`src/rtl/neuron_pkg.sv`:
```
// neuron_pkg: shared types and widths for the sequential neuron.
// FSM state encoding, operand widths, saturation value, index sizing.
package neuron_pkg;

  localparam int X_W   = 4;
  localparam int W_W   = 4;
  localparam int ACC_W = 8;

  localparam logic [ACC_W-1:0] ACC_SAT = 8'hFF;

  typedef enum logic [2:0] {
    S_IDLE,
    S_LOAD,
    S_ISSUE,
    S_SUM,
    S_CAPT,
    S_DONE
  } state_t;

  function automatic int idx_bits(input int n);
    return (n <= 2) ? 1 : $clog2(n);
  endfunction

endpackage

```
`src/rtl/neuron_wrf.sv`:
```
// neuron_wrf: N_IN x 4-bit weight register file.
// One synchronous write port, one asynchronous read port.
module neuron_wrf
  import neuron_pkg::*;
#(
  parameter int N_IN = 4,
  parameter int IW   = idx_bits(N_IN)
) (
  input  logic           clk,
  input  logic           rst_n,
  input  logic           we,
  input  logic [3:0]     waddr,
  input  logic [W_W-1:0] wdata,
  input  logic [IW-1:0]  raddr,
  output logic [W_W-1:0] rdata
);

  logic [W_W-1:0] mem [N_IN];
  logic           in_range;

  assign in_range = ({1'b0, waddr} < 5'(N_IN));
  assign rdata    = mem[raddr];

  // Weight storage; out-of-range addresses are dropped.
  always_ff @(posedge clk or negedge rst_n) begin
    if (!rst_n) begin
      for (int i = 0; i < N_IN; i++) mem[i] <= '0;
    end else if (we && in_range) begin
      mem[waddr[IW-1:0]] <= wdata;
    end
  end

endmodule

```
`src/rtl/neuron_seq.sv`:
```
// neuron_seq: sequential dot-product neuron with step activation.
// Define NEURON_SEQ_SAT_EN for saturating accumulation.
module neuron_seq
  import neuron_pkg::*;
#(
  parameter int               N_IN   = 4,
  parameter logic [ACC_W-1:0] THRESH = 8'd16
) (
  input  logic             clk,
  input  logic             rst_n,
  input  logic             w_we,
  input  logic [3:0]       w_addr,
  input  logic [W_W-1:0]   w_data,
  input  logic             in_valid,
  output logic             in_ready,
  input  logic [X_W-1:0]   in_x,
  output logic [X_W-1:0]   mac_x,
  output logic [W_W-1:0]   mac_w,
  output logic [ACC_W-1:0] mac_prev,
  input  logic [ACC_W-1:0] mac_out,
  output logic             res_valid,
  input  logic             res_ready,
  output logic [ACC_W-1:0] res_sum,
  output logic             res_fire
);

  localparam int            IW   = idx_bits(N_IN);
  localparam logic [IW-1:0] LAST = IW'(N_IN - 1);

  state_t           state;
  logic [IW-1:0]    idx;
  logic [IW-1:0]    rd_idx;
  logic [ACC_W-1:0] acc;
  logic [ACC_W-1:0] acc_nxt;
  logic [X_W-1:0]   x_q [N_IN];
  logic [X_W-1:0]   mx_q;
  logic [W_W-1:0]   mw_q;
  logic [W_W-1:0]   rd_w;
  logic             in_rdy_q;
  logic             res_vld_q;
  logic             in_hs;

  // Index of the term about to be issued.
  assign rd_idx = (state == S_CAPT) ? idx + 1'b1 : '0;

  neuron_wrf #(
    .N_IN (N_IN),
    .IW   (IW)
  ) u_wrf (
    .clk   (clk),
    .rst_n (rst_n),
    .we    (w_we),
    .waddr (w_addr),
    .wdata (w_data),
    .raddr (rd_idx),
    .rdata (rd_w)
  );

`ifdef NEURON_SEQ_SAT_EN
  // Pin at full scale once the MAC wraps.
  assign acc_nxt = (acc == ACC_SAT || mac_out < acc) ? ACC_SAT : mac_out;
`else
  assign acc_nxt = mac_out;
`endif

  assign in_hs     = in_valid && in_rdy_q;
  assign in_ready  = in_rdy_q;
  assign res_valid = res_vld_q;
  assign res_sum   = res_vld_q ? acc : '0;
  assign res_fire  = res_vld_q && (acc >= THRESH);
  assign mac_x     = mx_q;
  assign mac_w     = mw_q;
  assign mac_prev  = acc;

  // Control FSM with registered handshake and MAC operand outputs.
  always_ff @(posedge clk or negedge rst_n) begin
    if (!rst_n) begin
      state     <= S_IDLE;
      idx       <= '0;
      acc       <= '0;
      mx_q      <= '0;
      mw_q      <= '0;
      in_rdy_q  <= 1'b0;
      res_vld_q <= 1'b0;
      for (int i = 0; i < N_IN; i++) x_q[i] <= '0;
    end else begin
      unique case (state)
        S_IDLE: begin
          in_rdy_q <= 1'b1;
          if (in_hs) begin
            x_q[idx] <= in_x;
            idx      <= idx + 1'b1;
            state    <= S_LOAD;
          end
        end
        S_LOAD: begin
          if (in_hs) begin
            x_q[idx] <= in_x;
            if (idx == LAST) begin
              idx      <= '0;
              acc      <= '0;
              in_rdy_q <= 1'b0;
              mx_q     <= x_q[0];
              mw_q     <= rd_w;
              state    <= S_ISSUE;
            end else begin
              idx <= idx + 1'b1;
            end
          end
        end
        S_ISSUE: state <= S_SUM;
        S_SUM:   state <= S_CAPT;
        S_CAPT: begin
          acc <= acc_nxt;
          if (idx == LAST) begin
            mx_q      <= '0;
            mw_q      <= '0;
            res_vld_q <= 1'b1;
            state     <= S_DONE;
          end else begin
            idx   <= idx + 1'b1;
            mx_q  <= x_q[rd_idx];
            mw_q  <= rd_w;
            state <= S_ISSUE;
          end
        end
        S_DONE: begin
          if (res_ready) begin
            idx       <= '0;
            res_vld_q <= 1'b0;
            in_rdy_q  <= 1'b1;
            state     <= S_IDLE;
          end
        end
        default: state <= S_IDLE;
      endcase
    end
  end

endmodule

```
`config.mk`:
```
export PLATFORM = ihp-sg13g2
export DESIGN_NAME = neuron_seq
export DESIGN_NICKNAME = d
export VERILOG_FILES = /design/src/rtl/neuron_pkg.sv /design/src/rtl/neuron_wrf.sv /design/src/rtl/neuron_seq.sv
export SDC_FILE = /design/constraint.sdc
export NUM_CORES = 1
export LEC_CHECK = 0
export ABC_AREA = 1
export BUFFER_PORTS_ARGS = -buffer_cell sg13g2_buf_2
export CORE_MARGIN = 25
export CORE_UTILIZATION = 60
export DETAILED_ROUTE_END_ITERATION = 7
export GPL_TIMING_DRIVEN = 0
export PLACE_DENSITY = 0.89
export SETUP_SLACK_MARGIN = 0.3
export SLEW_MARGIN = 20
export SYNTH_ARGS = -nofsm -noshare
export SYNTH_HDL_FRONTEND = slang
export SYNTH_HIERARCHICAL = 1
export SYNTH_SLANG_ARGS = --single-unit
export TNS_END_PERCENT = 30
```
`constraint.sdc`:
```
create_clock -name clk -period 2.79 [get_ports clk]
set_clock_uncertainty 0.1 [all_clocks]
set_input_delay 0 -clock clk [delete_from_list [all_inputs] [get_ports clk]]
set_output_delay 0 -clock clk [all_outputs]
set_load 0.03 [all_outputs]
```
# After elaboration in Yosys (flattened, before gate mapping)

Index checks and enable logic that the tools add are counted.

Register bits after elaboration: 55
Bits of input ports: 25
Output and inout bits: 27
Word-level logic and storage cells: 99

$add $sub $neg: 1
$lt $le $gt $ge: 7
Equal/unequal tests: 12
Multiplexer cells: 44
Bitwise gates (word level): 3
Reduce and logical (&&, ||, !) cells: 17

Operators by type and width:

| kind                                                                         | count |
|---|---|
| 4-bit two-way mux                                                            | 12 |
| 16-bit bitwise mux                                                           | 2 |
| 8-bit two-way mux                                                            | 3 |
| 3-bit case mux with 6 select lines                                           | 1 |
| 4-bit binary-select mux with 2-bit select                                    | 2 |
| 4-bit demux with 2-bit select                                                | 2 |
| 4-bit case mux with 2 select lines                                           | 2 |
| 8-bit case mux with 2 select lines                                           | 1 |
| 3-bit two-way mux                                                            | 5 |
| 2-bit two-way mux                                                            | 6 |
| 2-bit inequality test, second input constant                                 | 5 |
| 3-bit >= comparator, second input constant                                   | 3 |
| 2-bit inverter with 3-bit output                                             | 3 |
| 8-bit by 5-bit >= comparator with 1-bit output, second input constant        | 1 |
| 2-bit case mux with 4 select lines                                           | 1 |
| 4-bit AND reduction                                                          | 2 |
| 3-bit by 2-bit == test with 1-bit output, second input constant              | 2 |
| 3-bit == test, second input constant                                         | 2 |
| 3-bit by 1-bit less-than comparator with 1-bit output, second input constant | 2 |
| 3-bit AND reduction                                                          | 2 |
| 1-bit logical AND                                                            | 5 |
| 1-bit two-way mux                                                            | 5 |
| 5-bit AND reduction                                                          | 1 |
| 4-bit by 3-bit less-than comparator with 1-bit output, second input constant | 1 |
| other kinds (12)                                                             | 13 |

# Longest topological paths before layout

Gate-level depths: netlist of the first run.

Depth after elaboration: 9
Gate-level depth with buffers: 10
Gate-level depth less buffers: 10

# Modules after synthesis

The synthesis of the first run kept the hierarchy.

By module, submodules not included:

| module     | instances | cells an instance | area each (sq um) | sequential area each (sq um) |
|---|---|---|---|---|
| neuron_seq | 1         | 243               | 3,538.0           | 1,910.6 |
| neuron_wrf | 1         | 99                | 1,549.3           | 783.8 |

# Least setup slack after synthesis of the first run

No wires, ideal clock.

Path type: flip-flop to flip-flop
Start point: register state[2]
End point: register mw_q[0], in the netlist mac_w[0]
Library setup time: 0.122 ns
Arrival time: 1.067 ns
Required time: 2.568 ns
Slack: 1.501 ns
Stages on the path, launching flop included: 11
Path buffers: 1
Period minus slack after synthesis: 1.289 ns
Cells stage by stage: dfrbpq_1 -> inv_2 -> nor3_2 -> nand2_2 -> inv_2 -> buf_2 -> inv_1 -> nand2_1 -> a22oi_1 -> nand3_1 -> o21ai_1

Word-level cells in the longest chain between the ends: 9

RTL lines:

| what                                                       | RTL line          | text |
|---|---|---|
| from (decl)                                                | neuron_seq.sv:30  | `state_t state;` |
| from (signal assigned)                                     | neuron_seq.sv:78  | `state <= S_IDLE;` |
| from (signal assigned)                                     | neuron_seq.sv:93  | `state <= S_LOAD;` |
| from (signal assigned)                                     | neuron_seq.sv:105 | `state <= S_ISSUE;` |
| 3-bit == test (*)                                          | neuron_seq.sv:44  | `assign rd_idx = (state == S_CAPT) ? idx + 1'b1 : '0;` |
| 2-bit two-way mux (*)                                      | neuron_seq.sv:44  |  |
| net rd_idx[0]                                              | neuron_seq.sv:32  | `logic [IW-1:0] rd_idx;` |
| 2-bit inverter with 3-bit output (not written as such) (*) | neuron_wrf.sv:22  | `assign rdata = mem[raddr];` |
| 4-bit binary-select mux with 2-bit select (*)              | neuron_wrf.sv:22  |  |
| 4-bit two-way mux (not written as such) (*) (2 in series)  | neuron_wrf.sv:22  |  |
| net rd_w[0]                                                | neuron_seq.sv:38  | `logic [W_W-1:0] rd_w;` |
| 4-bit two-way mux                                          | neuron_seq.sv:99  | `if (idx == LAST) begin` |
| 4-bit two-way mux                                          | neuron_seq.sv:97  | `if (in_hs) begin` |
| 4-bit case mux with 2 select lines (*)                     | neuron_seq.sv:87  | `unique case (state)` |
| to (signal assigned)                                       | neuron_seq.sv:104 | `mw_q <= rd_w;` |
| to (signal assigned)                                       | neuron_seq.sv:123 | `mw_q <= rd_w;` |
| to (decl)                                                  | neuron_seq.sv:37  | `logic [W_W-1:0] mw_q;` |

The timed path passes the listed nets; every way through them passes the cells marked *. The select of a mux whose other input is x is not followed.
A chain may end at the register's enable or synchronous reset.

# Final worst setup path of the first run

Start point: register state[2]
End point: register mw_q[3], in the netlist mac_w[3]

The elaborated chain is that of the path after synthesis.

==> impl_metrics.csv, run 1 <==
group,metric,value,unit
timing,fmax,583,MHz
clock_tree,cts.sinks,55,
synthesis,yosysTopAreaCell,"dfrbpq_1",
timing,setup_viol,0,
timing,period_minus_slack,1720,ps
clock_tree,insertion_delay,230,ps
timing,rsz0062_at_grt,"false",
worst_setup_path,rr_startpoint,"state[2]",
placed_design,post-place-ws,1070,ps
die,initial_core_util,64.2,%
global_routing,grt_busiest_layer,"Metal2",
final_layout,area_growth,23.1,%
synthesis,netlist_instances,342,
clock_tree,root_buffer,"buf_4",
global_routing,groute.layer.metal3.usage,11.7,%
timing,finalCritPeriodShare,61.5,%
drt,via_per_inst,6.04,
worst_hold_path,worstHoldStart,"in_valid",
synthesis,synth_area_leaders,"dfrbpq_1, nand2_1, o21ai_1, nand4_1, inv_1",
worst_setup_path,critPathLaunchType,"flip-flop",
timing,slew_viol_final,0,
clock_tree,cts_buffers,9,
drt,wl_per_cell,23.7,um
final_layout,fin_area,0.00626,mm2
final_layout,n_antenna_cell,0,
timing,hold_ws,34.1,ps
synthesis,synth.distinct_cells,24,
synthesis,ys_warn_count,4,
placed_design,gp_congestion,0.552,
drt,dr.pass1.iters,4,
worst_setup_path,path_class,"flip-flop to flip-flop",
timing,fin_setup_tns,0,ps
final_layout,nNetsFinal,476,
worst_hold_path,hold_end,"state[1]",
timing,drv_fanout,0,
worst_hold_path,whs_path_depth,5,
clock_tree,ctsResizeCount,0,
drt,drtAntennaViolNets,0,
worst_setup_path,critPathCaptureType,"flip-flop",
die,core_area,0.00793,mm2
timing,slew_headroom,89.1,%
worst_setup_path,cp.required,2810,ps
clock_tree,cts_tree,"built",
synthesis,synthesis.area,0.00509,mm2
placed_design,post_dp_cell_area,0.00570,mm2
die,die_x,142,um
global_routing,gr-usage-metal4,0,%
timing,tightestPinTransition,273,ps
power_and_ir_drop,ir_drop,3640,uV
worst_setup_path,r2r.worst_path.cells,12,
placed_design,dpl.hpwl,8.02,mm
drt,wirelength,10.7,mm
drt,drc,0,
timing,fin_ws,1070,ps
global_routing,grt_first_pass_wirelength,16.9,mm
status,status,"complete, no violations",
global_routing,grt_pass1_vias,2638,
power_and_ir_drop,power_density,425,mW/mm2
worst_setup_path,rrSetupSlack,1070,ps
synthesis,seq_area_frac_synth,53.0,%
worst_hold_path,hp-class,"primary input to flip-flop",
power_and_ir_drop,power.leakage,149,nW
global_routing,overflow,0,
die,die_area,0.0202,mm2
worst_setup_path,regToRegEndpoint,"mac_w[3]",
synthesis,syn_area_per_cell,14.9,um2
final_layout,layout_common_cells,"nand2_1, dfrbpq_1, buf_2",
synthesis,synth_top_area_share,53.0,%
drt,vias,2718,
clock_tree,path_clk_slew,50,ps
final_layout,final_common_cell,"nand2_1",
global_routing,grtUsagemetal2,19.1,%
die,placementRows,23,
global_routing,antenna_found_initial,0,
timing,finalHoldViolCount,0,
drt,detail_route.iter0.violations,224,
clock_tree,clockBufferDepth,2,
global_routing,grt_use_total,7.48,%
final_layout,drive_above_1_share,18.4,%
global_routing,grt_max_degree,9,
worst_setup_path,critPathMaxFanout,8,
placed_design,portBuffers,51,
die,num_io_pins,52,
die,die_y,142,um
die,tap_cells,0,
synthesis,synth_fp_nets,367,
synthesis,ys_ff_latch,55,
run,cap_violations,0,
clock_tree,htreeDepth,3,
worst_setup_path,crit_arrival,1730,ps
[power by group]
part,switching (W),internal [W]
registers,0.000123,0.00145
clock network,0.000160,0.000120
logic,0.000509,0.000299
total,0.000792,0.00187
[per-layer routing]
layer	wire, um	vias to the layer above
Metal1	-	1380
Metal4	435	0
Metal5	0	-
Metal3	4860	90
Metal2	5380	1248
[stage by stage]
step | utilization (%) | instances | power (W)
2_1_floorplan | - | 342 | 0.00208
3_3_place_gp | 70.0 | 393 | 0.00230
3_5_place_dp | 71.9 | 414 | 0.00236
4_1_cts | 79.0 | 450 | 0.00266
5_1_grt | 79.0 | 450 | 0.00280
6_report | 79.0 | 450 | 0.00266
[worst max-delay path: stages, from the launching register on]
cell	delay, ps
dfrbpq_1	240
inv_2	70
nor3_2	100
buf_1	220
nand2_2	170
inv_2	50
buf_2	80
buf_1	140
inv_1	150
nand2_1	70
a22oi_1	90
nand3_1	60
o21ai_1	50
[how the worst max path moves through the flow]
| stage | from | endpoint | slack [ps] | cells after the start |
|---|---|---|---|---|
| after floorplan | state[2] | mac_w[0] | 1500 | 10 |
| after global placement | state[2] | mac_w[3] | 1230 | 10 |
| after detailed placement | state[2] | mac_w[3] | 1070 | 12 |
| after CTS | state[2] | mac_w[3] | 1070 | 12 |
| after global routing | state[2] | mac_w[3] | 900 | 12 |
| final | state[2] | mac_w[3] | 1070 | 12 |
[flip-flops by register name, indices dropped and copies added, names as in the netlist, 2 cells and up]
name       count
u_wrf/mem     16
x_q           16
mac_prev       8
mac_w          4
mac_x          4
state          3
idx            2
[synthesized netlist by cell type (all sizes together)]
| cell type | count |
|---|---|
| a21oi | 22 |
| nand2 | 102 |
| buf | 10 |
| nor2 | 19 |
| nand3 | 13 |
| inv | 47 |
| a22oi | 6 |
| o21ai | 32 |
| dfrbpq | 55 |
| nor3 | 6 |
| nand3b | 2 |
| and2 | 1 |
| nor2b | 1 |
| nand2b | 5 |
| nand4 | 21 |
[final cells by class]
type / instances / area (um2)
flip-flops and latches: 55 / 2690
multi-input cells: 230 / 1970
fillers: 326 / 1670
repair buffers: 98 / 1040
inverters: 47 / 283
plain buffers: 10 / 138
clock buffers: 9 / 131
clock inverters: 1 / 5.44
[kinds of logic (layout without fill, tap and decap cells)]
family / Yosys count / count (layout) / share of synthesized area, %
AOI/OAI and AO/OA: 60 / 60 / 11.2
buffers and inverters: 57 / 165 / 8.27
DFF: 55 / 55 / 53.0
and+or+nand+nor: 170 / 170 / 27.5
[what timing repair did]
item / in CTS / in global routing
endpoints found under the hold margin: 42 / 0
hold buffers: 26 / 0
setup buffers: 0 / 0
endpoints found under the setup margin: 0 / 0
No activity file was read; power rests on OpenSTA's default activity.
==> inputs of run 2 (changes only) <==
--- a/config.mk
+++ b/config.mk
@@ -8,10 +8,10 @@
 export ABC_AREA = 1
 export BUFFER_PORTS_ARGS = -buffer_cell sg13g2_buf_2
 export CORE_MARGIN = 25
-export CORE_UTILIZATION = 60
+export CORE_UTILIZATION = 51
 export DETAILED_ROUTE_END_ITERATION = 7
 export GPL_TIMING_DRIVEN = 0
-export PLACE_DENSITY = 0.89
+export PLACE_DENSITY = 0.81
 export SETUP_SLACK_MARGIN = 0.3
 export SLEW_MARGIN = 20
 export SYNTH_ARGS = -nofsm -noshare
==> constraint.sdc (replaced) <==
create_clock -name clk -period 1.41 [get_ports clk]
set_clock_uncertainty 0.1 [all_clocks]
set_input_delay 0 -clock clk [delete_from_list [all_inputs] [get_ports clk]]
set_output_delay 0 -clock clk [all_outputs]
set_load 0.03 [all_outputs]
==> impl_metrics.csv, run 2 (synthesized netlist as in run 1, its figures left out) <==
group,metric,value,unit
global_routing,grt_first_pass_wirelength,19.6,mm
status,violations,"setup timing",
final_layout,layout_common_cells,"nand2_1, buf_2, dfrbpq_1",
worst_setup_path,rr_startpoint,"state[2]",
drt,vias,3037,
timing,drv_fanout,0,
clock_tree,cts_buffers,9,
timing,fmax,666,MHz
worst_hold_path,hp-class,"primary input to flip-flop",
worst_hold_path,worstHoldStart,"w_we",
worst_setup_path,critPathLaunchType,"flip-flop",
drt,dr.pass1.iters,4,
die,placementRows,26,
status,status,"finished, violations left",
die,die_x,150,um
worst_setup_path,cp.required,1440,ps
worst_hold_path,whs_path_depth,4,
worst_setup_path,crit_arrival,1530,ps
worst_hold_path,hold_end,"u_wrf/mem[1]",
final_layout,final_util,74.0,%
final_layout,drive_above_1_share,29.7,%
placed_design,portBuffers,51,
worst_setup_path,critPathMaxFanout,2,
final_layout,nNetsFinal,518,
timing,fin_setup_tns,-725,ps
power_and_ir_drop,ir_drop,7060,uV
timing,finalHoldViolCount,0,
timing,setup_viol,15,
drt,drtAntennaViolNets,0,
final_layout,n_antenna_cell,0,
timing,period_minus_slack,1500,ps
run,cap_violations,0,
global_routing,grt_max_degree,9,
die,initial_core_util,52.1,%
timing,slew_viol_final,0,
worst_setup_path,path_class,"flip-flop to flip-flop",
placed_design,dpl.hpwl,8.21,mm
worst_setup_path,rrSetupSlack,-90,ps
drt,detail_route.iter0.violations,381,
final_layout,area_growth,42.0,%
clock_tree,insertion_delay,240,ps
die,die_area,0.0225,mm2
clock_tree,cts_tree,"built",
drt,drc,0,
final_layout,final_common_cell,"nand2_1",
global_routing,grt_use_total,7.86,%
global_routing,overflow,0,
die,num_io_pins,52,
global_routing,grt_pass1_vias,2923,
timing,fin_ws,-90.6,ps
timing,finalCritPeriodShare,106,%
die,tap_cells,0,
clock_tree,root_buffer,"buf_4",
clock_tree,cts.sinks,55,
drt,via_per_inst,6.10,
drt,wl_per_cell,26.7,um
placed_design,gp_congestion,0.576,
worst_setup_path,r2r.worst_path.cells,17,
power_and_ir_drop,power.leakage,233,nW
die,core_area,0.00977,mm2
timing,rsz0062_at_grt,"true",
timing,slew_headroom,89.3,%
worst_setup_path,regToRegEndpoint,"mac_x[0]",
die,die_y,150,um
clock_tree,clockBufferDepth,2,
drt,wirelength,13.3,mm
timing,tightestPinTransition,268,ps
clock_tree,path_clk_slew,50,ps
power_and_ir_drop,power_density,837,mW/mm2
final_layout,fin_area,0.00723,mm2
worst_setup_path,critPathCaptureType,"flip-flop",
placed_design,post_dp_cell_area,0.00573,mm2
placed_design,post-place-ws,-390,ps
global_routing,antenna_found_initial,0,
clock_tree,htreeDepth,3,
## run 2: critical path: stages, from the launching register on
cell      delay, ps
dfrbpq_2        210
inv_4            30
nor3_2          120
buf_1           100
buf_1            60
buf_1            60
buf_1            60
buf_1            60
buf_1            60
buf_1            70
buf_1            70
buf_1            60
buf_2            70
nand3_1          60
nand3_1          50
nand2_1          70
nand2_2          40
a21oi_2          50
## run 2: final cells by class
cell class	count	area, um2
Clock inverter	1	5.44
Multi-Input combinational cell	230	2100
Sequential cell	55	2700
Inverter	47	318
Clock buffer	15	174
Fill cell	377	2540
Timing Repair Buffer	140	1730
Buffer	10	198
## run 2: stage by stage
stage | cells | total power [W] | hold WS (ps)
after global routing | 498 | 0.00631 | 31.0
after detailed placement | 414 | 0.00469 | 60.7
after floorplan | 342 | 0.00413 | -20.3
after global placement | 393 | 0.00457 | 55.7
final | 498 | 0.00605 | 27.0
after CTS | 492 | 0.00579 | 10.6
## run 2: per-layer routing
layer	wire, um	global-route usage, %	vias to the layer above
Metal3	5170	10.5	167
Metal4	1110	0.271	0
Metal2	7010	22.1	1399
Metal1	-	-	1471
Metal5	0	0	-
## run 2: worst max-delay path by stage
stage	to	startpoint	slack, ps	cells past startpoint
after floorplan	mac_w[0]	state[2]	180	9
after global placement	mac_w[1]	state[2]	-60	9
after detailed placement	mac_w[1]	state[2]	-390	11
after CTS	mac_x[0]	state[2]	-2	17
after global routing	mac_x[0]	state[2]	-180	17
final	mac_x[0]	state[2]	-90	17
## run 2: repair_timing
| action | in CTS | in global routing |
|---|---|---|
| setup buffers | 31 | 6 |
| resized for setup | 62 | 28 |
| hold endpoints to repair | 42 | 0 |
| hold buffers | 31 | 0 |
| setup endpoints to repair | 38 | 46 |
| pin swaps | 13 | 18 |
## run 2: where the power goes
group / internal, W / switching [W]
registers: 0.00287 / 0.000252
clock network: 0.000286 / 0.000351
logic: 0.00102 / 0.00126
total: 0.00418 / 0.00186
==> inputs of run 3 (changes only) <==
--- a/config.mk
+++ b/config.mk
@@ -5,13 +5,13 @@
 export SDC_FILE = /design/constraint.sdc
 export NUM_CORES = 1
 export LEC_CHECK = 0
-export ABC_AREA = 1
+export ABC_AREA = 0
 export BUFFER_PORTS_ARGS = -buffer_cell sg13g2_buf_2
 export CORE_MARGIN = 25
-export CORE_UTILIZATION = 51
+export CORE_UTILIZATION = 50
 export DETAILED_ROUTE_END_ITERATION = 7
 export GPL_TIMING_DRIVEN = 0
-export PLACE_DENSITY = 0.81
+export PLACE_DENSITY = 0.8
 export SETUP_SLACK_MARGIN = 0.3
 export SLEW_MARGIN = 20
 export SYNTH_ARGS = -nofsm -noshare
==> impl_metrics.csv, run 3 <==
group,metric,value,unit
clock_tree,root_buffer,"buf_4",
clock_tree,path_clk_slew,50,ps
synthesis,yosys.area_share.simple,15.0,%
worst_setup_path,critPathMaxFanout,6,
placed_design,portBuffers,51,
global_routing,antenna_found_initial,0,
drt,via_per_inst,6.30,
synthesis,synth_common_cells,"dfrbpq_1, mux2_1, o21ai_1, inv_1, nand2_1",
synthesis,synth-xor-area-share,0.299,%
global_routing,grt_max_degree,9,
placed_design,dp_cells,315,
global_routing,grt_use_total,6.88,%
final_layout,fill_cells,357,
final_layout,layout_common_cells,"buf_2, buf_1, dfrbpq_1",
worst_setup_path,critPathLaunchType,"flip-flop",
power_and_ir_drop,power.leakage,225,nW
timing,setup_viol,0,
status,status,"complete, no violations",
die,die_area,0.0221,mm2
clock_tree,clockBufferDepth,2,
clock_tree,cts_tree,"built",
synthesis,synth_area_leaders,"dfrbpq_1, mux2_1, o21ai_1, mux4_1, nand2_1",
final_layout,multiInputGateArea,0.00195,mm2
synthesis,synth_comb_area_leader,"multiplexers",
drt,metal2Wirelength,6.48,mm
drt,vias,2456,
worst_setup_path,rrSetupSlack,30,ps
final_layout,area_growth,38.2,%
drt,wl_per_cell,30.7,um
global_routing,grt_pass1_vias,2363,
placed_design,gp_congestion,0.525,
timing,tightestPinTransition,355,ps
worst_setup_path,rr_startpoint,"state[2]",
worst_setup_path,regToRegEndpoint,"mac_w[3]",
worst_hold_path,hold_end,"u_wrf/mem[5]",
synthesis,synthesis.area,0.00486,mm2
power_and_ir_drop,ir_drop,6070,uV
timing,fin_setup_tns,0,ps
drt,drtAntennaViolNets,0,
worst_setup_path,path_class,"flip-flop to flip-flop",
drt,wirelength,12.0,mm
synthesis,netlist_instances,243,
worst_setup_path,critPathLaunch,"state[2]",
power_and_ir_drop,finalPower,0.00680,W
final_layout,regArea,0.00270,mm2
synthesis,synth_fp_nets,268,
synthesis,synth_ff_type,"dfrbpq_1",
final_layout,n_antenna_cell,0,
synthesis,syn_area_per_cell,20.0,um2
synthesis,muxShareOfSynthArea,17.3,%
die,die_y,149,um
die,num_io_pins,52,
synthesis,yosysMostFrequentCell,"dfrbpq_1",
synthesis,synth_top_area_share,55.4,%
final_layout,nNetsFinal,410,
final_layout,drive_above_1_share,26.4,%
synthesis,synth_compound_area_share,6.86,%
drt,metal3WireLength,4.50,mm
timing,finalHoldViolCount,0,
timing,rsz0062_at_grt,"true",
synthesis,ys_ff_latch,55,
drt,dr.pass1.iters,4,
timing,drv_fanout,0,
clock_tree,cts.sinks,55,
power_and_ir_drop,power_density,1010,mW/mm2
worst_setup_path,cp.required,1430,ps
drt,metal4_length,986,um
worst_setup_path,r2r.worst_path.cells,9,
die,placementRows,25,
global_routing,grt_first_pass_wirelength,16.7,mm
drt,drc,0,
run,cap_violations,0,
worst_hold_path,worstHoldStart,"w_addr[1]",
worst_setup_path,crit_arrival,1400,ps
die,die_x,149,um
die,tap_cells,0,
synthesis,yosysTopAreaCell,"dfrbpq_1",
final_layout,stdcell_count,390,
synthesis,ys_warn_count,4,
worst_hold_path,whs_path_depth,3,
clock_tree,cts_buffers,9,
worst_hold_path,hp-class,"primary input to flip-flop",
timing,slew_viol_final,0,
die,core_area,0.00925,mm2
placed_design,dpl.hpwl,7.06,mm
clock_tree,htreeDepth,3,
worst_setup_path,critPathCaptureType,"flip-flop",
timing,period_minus_slack,1380,ps
drt,detail_route.iter0.violations,216,
timing,slew_headroom,85.8,%
clock_tree,insertion_delay,230,ps
die,initial_core_util,52.5,%
synthesis,synth.distinct_cells,31,
synthesis,seq_area_frac_synth,55.4,%
global_routing,overflow,0,
timing,finalCritPeriodShare,98.1,%
timing,fmax,723,MHz
-- run 3: worst max-delay path by stage --
stage          endpoint  slack [ps]
6_report       mac_w[3]          30
5_1_grt        mac_w[3]         -10
4_1_cts        mac_w[3]          90
3_5_place_dp   mac_w[3]        -300
3_3_place_gp     x_q[1]          60
2_1_floorplan  mac_w[0]         220
-- run 3: cells by family after synthesis --
| logic type | after synthesis |
|---|---|
| AOI/OAI and AO/OA | 36 |
| xor gates and xnor gates | 1 |
| muxes | 42 |
| and+or+nand+nor | 77 |
| buffers and inverters | 32 |
| DFF | 55 |
-- run 3: timing repair --
action | CTS | global route
setup buffers | 26 | 15
resized for setup | 38 | 10
endpoints found under the setup margin | 37 | 54
endpoints found under the hold margin | 47 | 0
hold buffers | 18 | 0
pin swaps | 7 | 5
-- run 3: per-stage QoR --
stage	setup slack, ps	utilization (%)	hold slack (ps)	instance area (um2)
after floorplan	223	-	-4.43	4920
after global placement	63.3	58.2	60.4	5380
after detailed placement	-303	59.8	65.1	5540
after CTS	88.4	70.2	21.9	6500
after global routing	-10.6	72.6	15.1	6720
final	26.7	72.6	37.7	6720
-- run 3: final cells by class --
cell class,count,share of cell area (%)
Inverter,18,1.46
Buffer,14,4.16
Sequential cell,55,40.2
Multi-Input combinational cell,156,29.0
Timing Repair Buffer,131,22.5
Clock buffer,15,2.59
Clock inverter,1,0.0810
-- run 3: routing by layer --
metal	share of wire (%)	vias to the layer above	track usage, %
Metal1	-	1177	-
Metal2	54	1151	19.5
Metal3	38	126	9.23
Metal4	8.2	2	0
Metal5	0.15	-	0
-- run 3: power by group --
part	internal [W]	total, W	switching (W)
clock	0.000286	0.000626	0.000341
sequential	0.00295	0.00320	0.000249
combinational	0.00154	0.00298	0.00144
-- run 3: critical path, cell delays in order (launching register included) --
cell	delay (ps)
dfrbpq_2	210
buf_8	80
buf_16	70
nand2b_2	120
buf_8	120
nor3_2	120
buf_8	110
mux4_1	130
nor2b_1	80
mux2_1	130
